<file path="src/rtl/reg_scoreboard.sv">
// reg_scoreboard: per-register pending-write counters for the integer register
// file. Gates issue on RAW hazards against in-flight writes and on a register
// reaching its outstanding-write limit. Writeback retires pending writes.
// Build option: define REG_SCOREBOARD_BYPASS_EN to let a source whose final
// pending write is completing this cycle issue alongside that writeback (the
// issue stage then forwards the writeback data).
module reg_scoreboard #(
  parameter int NREGS = 32,
  parameter int CNT_W = 2,
  localparam int AW = $clog2(NREGS)
) (
  input  logic             clk,
  input  logic             rst_n,
  input  logic             issue_valid,
  output logic             issue_ready,
  input  logic [AW-1:0]    issue_rs1,
  input  logic             issue_rs1_used,
  input  logic [AW-1:0]    issue_rs2,
  input  logic             issue_rs2_used,
  input  logic [AW-1:0]    issue_rd,
  input  logic             issue_rd_we,
  input  logic             wb_valid,
  input  logic [AW-1:0]    wb_rd,
  input  logic             flush,
  output logic [NREGS-1:0] busy_vec,
  output logic             hazard_rs1,
  output logic             hazard_rs2,
  output logic             err_underflow
);

  localparam logic [CNT_W-1:0] CNT_MAX = {CNT_W{1'b1}};
  localparam logic [CNT_W-1:0] CNT_ONE = CNT_W'(1);

  logic [NREGS-1:0][CNT_W-1:0] cnt;
  logic [NREGS-1:0][CNT_W-1:0] cnt_next;
  logic [NREGS-1:0]            busy_next;
  logic                        raw_rs1;
  logic                        raw_rs2;
  logic                        mask_rs1;
  logic                        mask_rs2;
  logic                        full_rd;
  logic                        fire;
  logic                        wb_live;
  logic                        underflow_set;

  // Hazard detection and issue handshake, all from current counter state.
  always_comb begin
    raw_rs1 = issue_valid & issue_rs1_used & (issue_rs1 != '0) & (cnt[issue_rs1] != '0);
    raw_rs2 = issue_valid & issue_rs2_used & (issue_rs2 != '0) & (cnt[issue_rs2] != '0);
`ifdef REG_SCOREBOARD_BYPASS_EN
    mask_rs1 = wb_valid & (wb_rd == issue_rs1) & (cnt[issue_rs1] == CNT_ONE);
    mask_rs2 = wb_valid & (wb_rd == issue_rs2) & (cnt[issue_rs2] == CNT_ONE);
`else
    mask_rs1 = 1'b0;
    mask_rs2 = 1'b0;
`endif
    hazard_rs1  = raw_rs1 & ~mask_rs1;
    hazard_rs2  = raw_rs2 & ~mask_rs2;
    full_rd     = issue_rd_we & (issue_rd != '0) & (cnt[issue_rd] == CNT_MAX);
    issue_ready = ~flush & ~hazard_rs1 & ~hazard_rs2 & ~full_rd;
    fire        = issue_valid & issue_ready;
  end

  // Next-state counters: increment on fire, decrement on writeback, cancel when both.
  always_comb begin
    cnt_next      = cnt;
    busy_next     = '0;
    wb_live       = wb_valid & (wb_rd != '0) & ~flush;
    underflow_set = wb_live & (cnt[wb_rd] == '0);
    for (int i = 0; i < NREGS; i++) begin
      logic inc;
      logic dec;
      inc = fire & issue_rd_we & (issue_rd == AW'(i));
      dec = wb_live & (wb_rd == AW'(i)) & (cnt[i] != '0);
      if (i == 0 || flush) begin
        cnt_next[i] = '0;
      end else if (inc && !dec) begin
        cnt_next[i] = cnt[i] + CNT_ONE;
      end else if (dec && !inc) begin
        cnt_next[i] = cnt[i] - CNT_ONE;
      end
      busy_next[i] = (cnt_next[i] != '0);
    end
  end

  // Counter, busy vector and sticky underflow flag registers.
  always_ff @(posedge clk or negedge rst_n) begin
    if (!rst_n) begin
      cnt           <= '0;
      busy_vec      <= '0;
      err_underflow <= 1'b0;
    end else begin
      cnt      <= cnt_next;
      busy_vec <= busy_next;
      if (underflow_set) err_underflow <= 1'b1;
    end
  end

endmodule

</file>
<file path="config.mk">
export PLATFORM = asap7
export DESIGN_NAME = reg_scoreboard
export DESIGN_NICKNAME = d
export VERILOG_FILES = /design/src/rtl/reg_scoreboard.sv
export SDC_FILE = /design/constraint.sdc
export NUM_CORES = 1
export LEC_CHECK = 0
export BUFFER_PORTS_ARGS = -buffer_cell BUFx2_ASAP7_75t_R
export CAP_MARGIN = 0
export CORE_MARGIN = 2
export CORE_UTILIZATION = 51
export CORNER = WC
export DETAILED_ROUTE_END_ITERATION = 8
export PLACE_DENSITY = 0.74
export SKIP_LAST_GASP = 1
export SLEW_MARGIN = 20
export SYNTH_ARGS = -nofsm -noshare
export SYNTH_HDL_FRONTEND = slang
export SYNTH_SLANG_ARGS = --single-unit
</file>
<file path="constraint.sdc">
# times in ps, capacitances in fF
create_clock -name clk -period 915 [get_ports clk]
set_clock_uncertainty 5 [all_clocks]
set_input_delay 0 -clock clk [delete_from_list [all_inputs] [get_ports clk]]
set_output_delay 0 -clock clk [all_outputs]
set_load 2 [all_outputs]
</file>
After elaboration in Yosys (flattened, before gate mapping)
Cells that the tools add are included.

operators by class
  $add $sub $neg = 62
  muxes and demuxes = 101
  $lt $le $gt $ge = 4
  reduce and logical (&&, ||, !) cells = 193
  equal/unequal tests = 63
  bitwise gates (word level) = 113

operator list
  kind                                                 number
  2-to-1 mux 2 bit                                     97
  == test 5 bit (second input constant)                32
  nonzero test 2 bit                                   64
  AND 1 bit                                            109
  == test 5 x 4 -> 1 bit (second input constant)       16
  adder 2 x 1 -> 2 bit (second input constant)         31
  logical AND 1 bit                                    62
  zero test 1 bit                                      62
  subtractor 2 x 1 -> 2 bit (second input constant)    31
  binary-select mux 2 bit (select 5 bit)               4
  == test 5 x 3 -> 1 bit (second input constant)       8
  < comparator 5 x 6 -> 1 bit (second input constant)  4
  == test 5 x 2 -> 1 bit (second input constant)       4
  nonzero test 5 bit                                   4
  == test 5 x 1 -> 1 bit (second input constant)       2
  NOT 1 bit                                            4
  == test 2 bit (second input constant)                1
  zero test 2 bit                                      1

word-level totals
  flip-flop bits (word level) = 94
  input bits = 28
  output and inout bits = 36
  logic and storage cells = 569

Logic depth before layout (Yosys ltp)
Gate-level depths: netlist of the first run.

  depth in word-level cells = 17
  depth in mapped cells = 13
  mapped depth without buffers = 9

Least setup slack after synthesis of the first run
OpenSTA, ideal clock, no wires.

  path type = register to register
  start point = register cnt[58] (netlist name)
  end point = register cnt[31] (netlist name)
  slack = 261.4 ps
  arrival time = 615.4 ps
  required time = 876.7 ps
  clock period less this slack = 653.6 ps
  buffers on the path = 2
  library setup time = 33.3 ps
  cell stages (with the launch flop) = 12
  cells stage by stage = DFFASRHQNx1 -> NAND2x1 -> OA211x2 -> OR4x1 -> AO32x1 -> OA221x2 -> OR2x2 -> BUFx2 -> OR5x1 -> OAI21x1 -> OA211x2 -> BUFx2

RTL lines
  what                    line  source
  from (decl)             34    logic [NREGS-1:0][CNT_W-1:0] cnt;
  from (signal assigned)  93    cnt <= cnt_next;

Final worst setup path of the first run
  start point = register cnt[62] (netlist name)
  end point = output issue_ready

on the way
  cells in the longest elaborated chain, start to end = 8
  elaborated cells between the ends (all ways) = 18
  those cells by class = 1 x eq/ne; 6 x mux; 9 x bitwise; 2 x reduce/logical

ends and longest elaborated chain
  what                                    line  source
  binary-select mux 2 bit (select 5 bit)  48    raw_rs1 = issue_valid & issue_rs1_used & (issue_rs1 != '0) & (cnt[issue_rs1] != '0);
  2-to-1 mux 2 bit (implied by the code)  48
  nonzero test 2 bit                      48
  AND 1 bit                               48
  NOT 1 bit                               60    issue_ready = ~flush & ~hazard_rs1 & ~hazard_rs2 & ~full_rd;
  AND 1 bit (2 in a row)                  60
  AND 1 bit (*)                           60
  to (decl)                               15    output logic issue_ready,

Every way passes the cells marked *; elsewhere a longest branch is shown, timed or not. The select of a mux whose other input is x is not followed.

==> results of run 1 <==
==> power groups by stage <==
stage / Clock (W) / Combinational, W / Sequential, W
floorplan: 0 / 0.0000276 / 0.0000536
global placement: 0 / 0.0000336 / 0.0000537
detailed placement: 0 / 0.0000336 / 0.0000537
CTS: 0.0000585 / 0.0000346 / 0.0000519
global route: 0.0000618 / 0.0000370 / 0.0000519
finish: 0.0000577 / 0.0000356 / 0.0000519
==> worst max path at each step <==
stage,slack (ps),endpoint,cells after the start,start
after global routing,121,issue_ready,10,cnt[62]
after global placement,171,cnt[51],11,issue_rd[0]
after floorplan,261,cnt[31],11,cnt[58]
after CTS,151,issue_ready,10,cnt[62]
final,140,issue_ready,10,cnt[62]
after detailed placement,166,cnt[59],11,issue_rd[0]
==> cell usage in the layout, fill, tap and decap left out, types with 6 or more instances in the layout <==
cell type	n
OR5x1	19
NAND2x1	70
AND2x2	40
AO22x1	7
AO21x1	31
AND4x1	6
AND3x1	78
INVx1	84
TIEHIx1	94
OAI21x1	10
OR2x2	27
NAND3x1	10
OA21x2	28
AOI211x1	22
BUFx4	10
DFFASRHQNx1	94
XNOR2x1	8
OR3x1	21
AOI21x1	44
OA211x2	55
XNOR2x2	33
OR4x1	30
NOR2x1	37
XOR2x2	7
BUFx2	78
==> kinds of logic (layout without fill, tap and decap cells) <==
family / count (synthesis) / in the layout / share of synthesized area
DFF: 94 / 94 / 0.321
and+or+nand+nor: 340 / 340 / 0.286
AOI/OAI and AO/OA: 217 / 217 / 0.237
buffers and inverters: 149 / 188 / 0.0840
other: 2 / 95 / 0.000789
xor gates and xnor gates: 48 / 48 / 0.0705
==> stage by stage <==
stage / setup WS (ps) / area, um2 / cells / hold slack, ps
4_1_cts: 151 / 121 / 1088 / 2.71
3_5_place_dp: 166 / 118 / 1057 / 44.6
5_1_grt: 121 / 121 / 1090 / 1.89
3_3_place_gp: 171 / 118 / 1057 / 43.4
2_1_floorplan: 261 / 115 / 943 / -33.2
6_report: 140 / 121 / 1090 / 1.32
==> per-layer routing <==
layer | share of wire | track usage
M5 | 0.022 | 0.0191
M3 | 0.47 | 0.174
M7 | 0 | 0
M2 | 0.36 | 0.228
M4 | 0.15 | 0.0310
M6 | 0 | 0
==> worst max-delay path, stage by stage, from the launching register on <==
cell,delay (ps)
DFFASRHQNx1,141
NAND2x1,64
AOI211x1,40
OR4x1,66
AOI21x1,20
OR3x1,33
AO221x1,103
BUFx6f,65
OR2x2,69
INVx1,22
BUFx2,36
==> cell type report <==
type / count / area [um2]
repair buffers: 87 / 6.93
well taps: 108 / 3.15
fillers: 1208 / 92.9
clock inverters: 4 / 0.350
clock buffers: 12 / 1.44
tie cells: 95 / 4.16
flip-flops and latches: 94 / 35.6
multi-input cells: 605 / 65.8
inverters: 85 / 3.73
==> state kept, by name, summed over array words and instances (netlist names) <==
| signal | count |
|---|---|
| busy_vec | 31 |
| err_underflow | 1 |
| cnt | 62 |
==> results.md, run 1 <==
* Status: complete, no violations
* Nets at 1,005
* WL M2 at 986 um
* IO Count at 64
* N_diodes at 0
* Flop2flop setup slack at 175 ps
* Root Buffer: BUFx4
* Synth Register Bits at 94
* Hold Fails Final Rpt at 0
* Longest Clk Path Bufs at 2
* Kind of critical path: reg -> out
* Seq/Total Area, Yosys at 0.321
* Reg power frac at 0.357
* Row count at 54
* Post-CTS setup buffer count at 0
* Share of layout cells above drive strength 1 at 0.312
* PD cells at 1200 nW/um2
* M3 WL at 1270 um
* Clock slew at reported path FFs at 44 ps
* Avg Cell Area, Syn at 0.130 um2
* Detailed Route WL at 2720 um
* Ys Warns at 1
* Top-count cell post-synth: DFFASRHQNx1
* PnR Total Power at 0.000145 W
* Min-Delay Path Class: in -> async
* # setup viols final at 0
* Share of the synthesized area in the top cell type at 0.321
* Core area at 214 um2
* Starting Density at 0.518
* Total grt overflow at 0
* Worst R2R End: cnt[51]
* CP endpoint kind: output port
* Pin count of the biggest net entering global routing at 56
* Netlist cell types at 41
* Leak pwr at 1380 nW
* Die Wd at 18.7 um
* Clock power frac at 0.397
* # hold bufs at CTS at 15
* Fin crit share at 0.847
* P&R area growth vs syn at 9.34%
* Worst reg2reg path depth at 10
* RSZ-0062 raised after global routing: no
* Routability cong. at 0.606
* Main area contributors after synthesis: DFFASRHQNx1 (32%), AND3x1 (6.2%), OA211x2 (5.8%), NAND2x1 (5.5%), XNOR2x2 (4.8%)
* Setup TNS at 0 ps
* Clk sink count at 94
* Cells after synthesis at 850
* DR pass1 iterations at 4
* M4 WL at 402 um
* CP Data Arrival Time at 770 ps
* Final Util at 0.566
* Sw frac at 0.386
* Synth Cell Area at 111 um2
* Switching power total at 0.0000561 W
* Fmax at 1290 MHz
* Worst VDD drop at 0.000641 V
* Drc violations at 0
* Rel. slew slack at 0.209
* R2r startpoint: cnt[27]
* Cell taking the most area after synthesis: DFFASRHQNx1
* Minimum clock period at 775 ps
* Vias in the first global route at 7,465
* Detail Placement HPWL at 1970 um
* Antenna-violating nets left at 0
* CP max FO at 24
* Average wire per standard cell at 2.50 um
* Die height at 18.7 um
* Crit start category: register
* Worst skew pair latency at 100 ps
* First-pass GRT wire length at 4110 um
* DRT iter0 DRCs at 260
* PortBufs at 62
* Slew at the pin closest to its max-slew limit at 253 ps
* Ys async rst share at 1.00
* Logic pwr share at 0.245
* CTS buffer count at 9
* Via Count at 8,659
* Avg Vias per Cell at 7.94
* Cell internal pwr at 0.0000878 W
* Gr usage total at 0.0925
* CTS H-tree depth at 3
* Max Cap Viol at 0
* Die ar. at 351 um2
* Final max-slew violation count at 0
* CP Data Required Time at 910 ps
* Synth top cells by count: DFFASRHQNx1 (94), INVx1 (84), AND3x1 (78), NAND2x1 (70), OA211x2 (55)
* Main synth FF type: DFFASRHQNx1
* CTS tree: done
No activity file was read; power rests on OpenSTA's default activity.
==> inputs of run 2 (changes only) <==
- ABC_AREA: default -> 1
- PLACE_DENSITY: 0.74 -> 0.76
- clock period: 915 -> 670 ps (I/O delays scaled with it)
==> run 2 against run 1 <==
Compared with the run above: non-clock buffer count increased by 76; power increased by 100%; utilization increased by 2.0 points; the flow now finishes with violations (hold timing); clock power increased by 19%; largest power group is now combinational logic.
==> results.md, run 2 <==
* Core area at 276 um2
* Detailed Route WL at 3420 um
* Cells after synthesis at 1,270
* Row count at 61
* Post-Layout Inst Area at 162 um2
* Die height at 20.8 um
* Starting Density at 0.524
* Failing checks: hold timing
* CTS tree: done
* Flop2flop setup slack at 18 ps
* XOR/XNOR Fraction of Synth Area at 0.0358
* Minimum clock period at 652 ps
* Worst VDD drop at 0.000738 V
* RSZ-0062 raised after global routing: yes
* CP max FO at 13
* Synth Register Bits at 94
* PortBufs at 62
* Pin count of the biggest net entering global routing at 69
* Adder-cell share of the synthesized area at 0
* Gr usage total at 0.0951
* Setup TNS at 0 ps
* Main synth FF type: DFFASRHQNx1
* Largest family of logic cells by synthesized area: simple AND/OR/NAND/NOR gates
* Share of layout cells above drive strength 1 at 0.225
* Vias in the first global route at 10,100
* Max Cap Viol at 0
* Fmax at 1530 MHz
* Die Wd at 20.8 um
* Synth top cells by count: INVx1 (245), NAND2x1 (221), AOI21x1 (159), NOR2x1 (103), DFFASRHQNx1 (94)
* Ys Warns at 1
* Worst reg2reg path depth at 16
* Status: finished with violations
* CP Data Required Time at 732 ps
* Clock slew at reported path FFs at 43 ps
* PnR Total Power at 0.000293 W
* CP endpoint kind: register
* Final max-slew violation count at 0
* Fin crit share at 0.972
* Nets at 1,525
* First-pass GRT wire length at 5250 um
* Clk sink count at 94
* Footprint of the multi-input gates at 91.9 um2
* Crit start category: register
* Avg Vias per Cell at 6.84
* Die ar. at 434 um2
* Total grt overflow at 0
* Ys async rst share at 1.00
* Leak pwr at 1860 nW
* Avg Cell Area, Syn at 0.114 um2
* Compound-Gate Fraction of Synth Area at 0.262
* IO Count at 64
* Average wire per standard cell at 2.11 um
* Share of the synthesized area in the top cell type at 0.247
* Top-count cell post-synth: INVx1
* Simple-gate portion of the synthesized area at 0.339
* Root Buffer: BUFx4
* Slew at the pin closest to its max-slew limit at 222 ps
* Most frequent cells in the layout: INVx1 (244), NAND2x1 (220), AOI21x1 (159)
* Most flops, register: cnt
* Worst skew pair latency at 100 ps
* Antenna-violating nets left at 0
* Cell taking the most area after synthesis: DFFASRHQNx1
* Detail Placement HPWL at 2810 um
* Worst R2R End: busy_vec[9]
* Register area at 35.6 um2
* CTS H-tree depth at 3
* Max reg flops at 62
* CTS buffer count at 9
* Synth Cell Area at 144 um2
* Rel. slew slack at 0.305
* Final Hold Slack at -1.64 ps
* PD cells at 1810 nW/um2
* Placed inst area at 159 um2
* Main area contributors after synthesis: DFFASRHQNx1 (25%), NAND2x1 (13%), AOI21x1 (13%), OAI21x1 (7.5%), INVx1 (7.4%)
* DRT iter0 DRCs at 188
* Kind of critical path: reg -> reg
* CP Data Arrival Time at 714 ps
* Min-Delay Path Class: in -> async
* P&R area growth vs syn at 12.0%
* Netlist cell types at 40
* Routability cong. at 0.652
* Seq/Total Area, Yosys at 0.247
* # fillers at 1,585
* Commonest non-fill, non-tap cell in the layout: INVx1
* DR pass1 iterations at 4
* Hold Fails Final Rpt at 8
* Longest Clk Path Bufs at 2
* Drc violations at 0
* Via Count at 11,100
* R2r startpoint: cnt[16]
* Largest registers: cnt (62), busy_vec (31), err_underflow (1)
* N_diodes at 0
* # setup viols final at 0
[run 2: cell count changes in the layout (fill, tap and decap cells not counted), sizes merged, moves of 30 or more]
| cell | before | now |
|---|---|---|
| AOI21 | 44 | 159 |
| BUF | 99 | 176 |
| INV | 89 | 268 |
| NAND2 | 70 | 229 |
| NOR2 | 38 | 110 |
| OA211 | 55 | 4 |
| OAI21 | 10 | 93 |
| OR4 | 30 | 0 |
| XNOR2 | 41 | 4 |
[run 2: cell families after synthesis]
kind of cell,after synthesis
AOI/OAI and AO/OA,318
xor gates and xnor gates,32
buffers and inverters,307
DFF,94
other,2
and+or+nand+nor,517
[run 2: routing by layer]
| layer | wire [um] | global-route usage | up-vias | share of wire |
|---|---|---|---|---|
| M1 | - | - | 4332 | - |
| M2 | 1180 | 0.212 | 5992 | 0.34 |
| M3 | 1730 | 0.202 | 697 | 0.51 |
| M4 | 414 | 0.0260 | 73 | 0.12 |
| M5 | 90 | 0.0205 | 0 | 0.026 |
| M6 | 0 | 0 | 0 | 0 |
| M7 | 0 | 0 | - | 0 |
[run 2: worst max path at each step]
stage | start | slack (ps) | end
after global routing | cnt[20] | -4 | busy_vec[9]
after CTS | cnt[38] | 3 | busy_vec[18]
after detailed placement | cnt[38] | 12 | busy_vec[18]
final | cnt[16] | 18 | busy_vec[9]
after global placement | cnt[38] | 25 | busy_vec[18]
after floorplan | cnt[32] | 64 | busy_vec[1]
[run 2: area by class of cell]
class                   instances  share of cell area
inverters                     267              0.0750
repair buffers                163              0.0796
tie cells                      95              0.0257
well taps                     122              0.0220
clock buffers                  13             0.00812
multi-input cells             867               0.569
flip-flops and latches         94               0.220
clock inverters                 1            0.000541
[run 2: worst max-delay path, stage by stage (launching register included)]
cell and delay (ps):
DFFASRHQNx1 117, NAND2x1 55, NAND2x1 31, INVx1 21
NOR2x1 23, AOI21x1 22, NAND2x1 19, AOI21x1 21
AOI21x1 20, NAND3x1 42, NOR2x2 43, BUFx4f 56
NAND2x1 36, NOR2x1 26, NOR3x1 22, OAI21x1 22
NAND2x1 31
[run 2: report_power, final]
group	total [W]	internal (W)	switching [W]
clock network	0.0000688	0.0000268	0.0000419
registers	0.0000959	0.0000904	0.00000531
logic	0.000128	0.0000464	0.0000803
total	0.000293	0.000164	0.000128
[run 2: timing repair]
| action | 4_1_cts | 5_1_grt |
|---|---|---|
| hold buffers | 8 | 0 |
| setup endpoints to repair | 0 | 12 |
| hold endpoints to repair | 66 | 0 |
| gates resized for setup | 0 | 3 |
| setup buffers | 0 | 2 |
[run 2: through the flow]
step | instances | utilization | worst slack (ps)
finish | 1622 | 0.586 | 18.5
global route | 1622 | 0.586 | -3.99
CTS | 1618 | 0.583 | 3.17
detailed placement | 1596 | 0.576 | 11.9
global placement | 1596 | 0.576 | 24.7
floorplan | 1363 | - | 63.6
==> inputs of run 3 (changes only) <==
- PLACE_DENSITY: 0.76 -> 0.74
- clock period: 670 -> 764 ps (I/O delays scaled with it)
==> run 3 against run 2 <==
Compared with the run above: the flow now finishes without violations; first-iteration DRC count up 16%; clock-buffer cell count down 1; register-to-register slack better by 32 ps; cell area is 3.8% lower; clock power is 7.3% lower; largest power group unchanged.
==> results.md, run 3 (synthesized netlist as in run 2, its figures left out) <==
* Die ar. at 434 um2
* Setup TNS at 0 ps
* CTS buffer count at 9
* Avg Vias per Cell at 7.09
* WP buf/inv at 3
* Fin crit share at 0.934
* Largest registers: cnt (62), busy_vec (31), err_underflow (1)
* Root Buffer: BUFx4
* First-pass GRT wire length at 5180 um
* Worst path slowest cell: DFFASRHQNx1
* IO Count at 64
* Share of layout cells above drive strength 1 at 0.183
* Detailed Route WL at 3340 um
* Longest Clk Path Bufs at 2
* Average wire per standard cell at 2.16 um
* CP Data Arrival Time at 774 ps
* Rel. slew slack at 0.311
* Leak pwr at 1730 nW
* Final max-slew violation count at 0
* Minimum clock period at 713 ps
* RSZ-0062 raised after global routing: no
* Placed inst area at 153 um2
* Final Util at 0.564
* P&R area growth vs syn at 7.76%
* Routability cong. at 0.678
* Commonest non-fill, non-tap cell in the layout: INVx1
* DR pass1 iterations at 4
* Detail Placement HPWL at 2750 um
* Status: complete, no violations
* Vias in the first global route at 9,990
* Largest stage delay, worst path at 129 ps
* Worst skew pair latency at 100 ps
* Nets at 1,448
* Antenna-violating nets left at 0
* Via Count at 11,000
* Post-Layout Inst Area at 156 um2
* CTS H-tree depth at 3
* Crit start category: register
* Crit path cell chain: AND2x2 -> INVx1 -> AO21x1 -> INVx1 -> AOI21x1 -> NAND2x1 -> AOI21x1 -> AOI21x1 -> NAND3x1 -> NOR2x2 -> BUFx6f -> NAND2x1 -> NOR2x1 -> NOR3x1 -> OAI21x1 -> NAND2x1
* Max Cap Viol at 0
* Pin count of the biggest net entering global routing at 54
* DRT iter0 DRCs at 218
* CP max FO at 35
* Final Hold Slack at 4.31 ps
* CP Data Required Time at 825 ps
* Die Wd at 20.8 um
* PD cells at 1630 nW/um2
* CTS tree: done
* Starting Density at 0.524
* PortBufs at 62
* Gr usage total at 0.0938
* Total grt overflow at 0
* Hold Fails Final Rpt at 0
* Max reg flops at 62
* Clock slew at reported path FFs at 44 ps
* Row count at 61
* Min-Delay Path Class: in -> async
* Family with the most delay on the worst path: simple AND/OR/NAND/NOR gates
* # fillers at 1,634
* Fmax at 1400 MHz
* Core area at 276 um2
* Clk sink count at 94
* Most frequent cells in the layout: INVx1 (244), NAND2x1 (221), AOI21x1 (159)
* Drc violations at 0
* Slew at the pin closest to its max-slew limit at 220 ps
* N_diodes at 0
* Most flops, register: cnt
* # setup viols final at 0
* CP endpoint kind: register
* Worst VDD drop at 0.000874 V
* Kind of critical path: reg -> reg
* Die height at 20.8 um
## run 3: cell types whose count changed in the layout (fill, tap and decap cells not counted), sizes merged
cell  change
BUF      -78
INV       +2
## run 3: path summary, 6_finish.rpt
kind	slack, ps	startpoint	endpoint	cells past startpoint
max	51	cnt[21]	busy_vec[1]	16
min in group clk	16	wb_rd[4]	err_underflow	5
min reg2reg	76	err_underflow	err_underflow	1
max reg2reg	51	cnt[21]	busy_vec[1]	16
min	4	rst_n	cnt[50]	5
max in group asynchronous	662	rst_n	busy_vec[11]	5
## run 3: report_power, final
part,switching (W),total (W),internal (W)
logic,0.0000648,0.000103,0.0000364
registers,0.00000844,0.0000878,0.0000792
clock network,0.0000379,0.0000638,0.0000259
## run 3: stage by stage
| step | instances | total power (W) | setup WS [ps] |
|---|---|---|---|
| final | 1546 | 0.000254 | 50.7 |
| after global placement | 1523 | 0.000191 | 81.1 |
| after detailed placement | 1523 | 0.000192 | 73.0 |
| after CTS | 1546 | 0.000255 | 73.9 |
| after global routing | 1546 | 0.000264 | 38.8 |
| after floorplan | 1363 | 0.000172 | 158 |
## run 3: final cells by class
cell class,count,area (um2),area share
well taps,122,3.56,0.0229
flip-flops and latches,94,35.6,0.229
clock inverters,3,0.233,0.00150
multi-input cells,867,91.9,0.591
clock buffers,12,1.34,0.00862
repair buffers,86,6.65,0.0427
inverters,267,12.1,0.0779
tie cells,95,4.16,0.0267
## run 3: routing by layer
| layer | vias up | global-route usage | wire length (um) |
|---|---|---|---|
| M1 | 4179 | - | - |
| M2 | 6014 | 0.206 | 1160 |
| M3 | 697 | 0.201 | 1700 |
| M4 | 68 | 0.0273 | 403 |
| M5 | 2 | 0.0195 | 82 |
| M6 | 0 | 0 | 1 |
| M7 | - | 0 | 0 |
## run 3: worst register-to-register path: cells and delay by family (launching register included)
family,cells,stage delay (ps)
buffers and inverters,3,104
AO/OA/AOI/OAI,5,138
flip-flops,1,129
AND/OR/NAND/NOR,8,306
## run 3: timing repair
action                                 CTS  global route
setup buffers                            0             0
hold buffers                             8             0
endpoints found under the hold margin   56             0
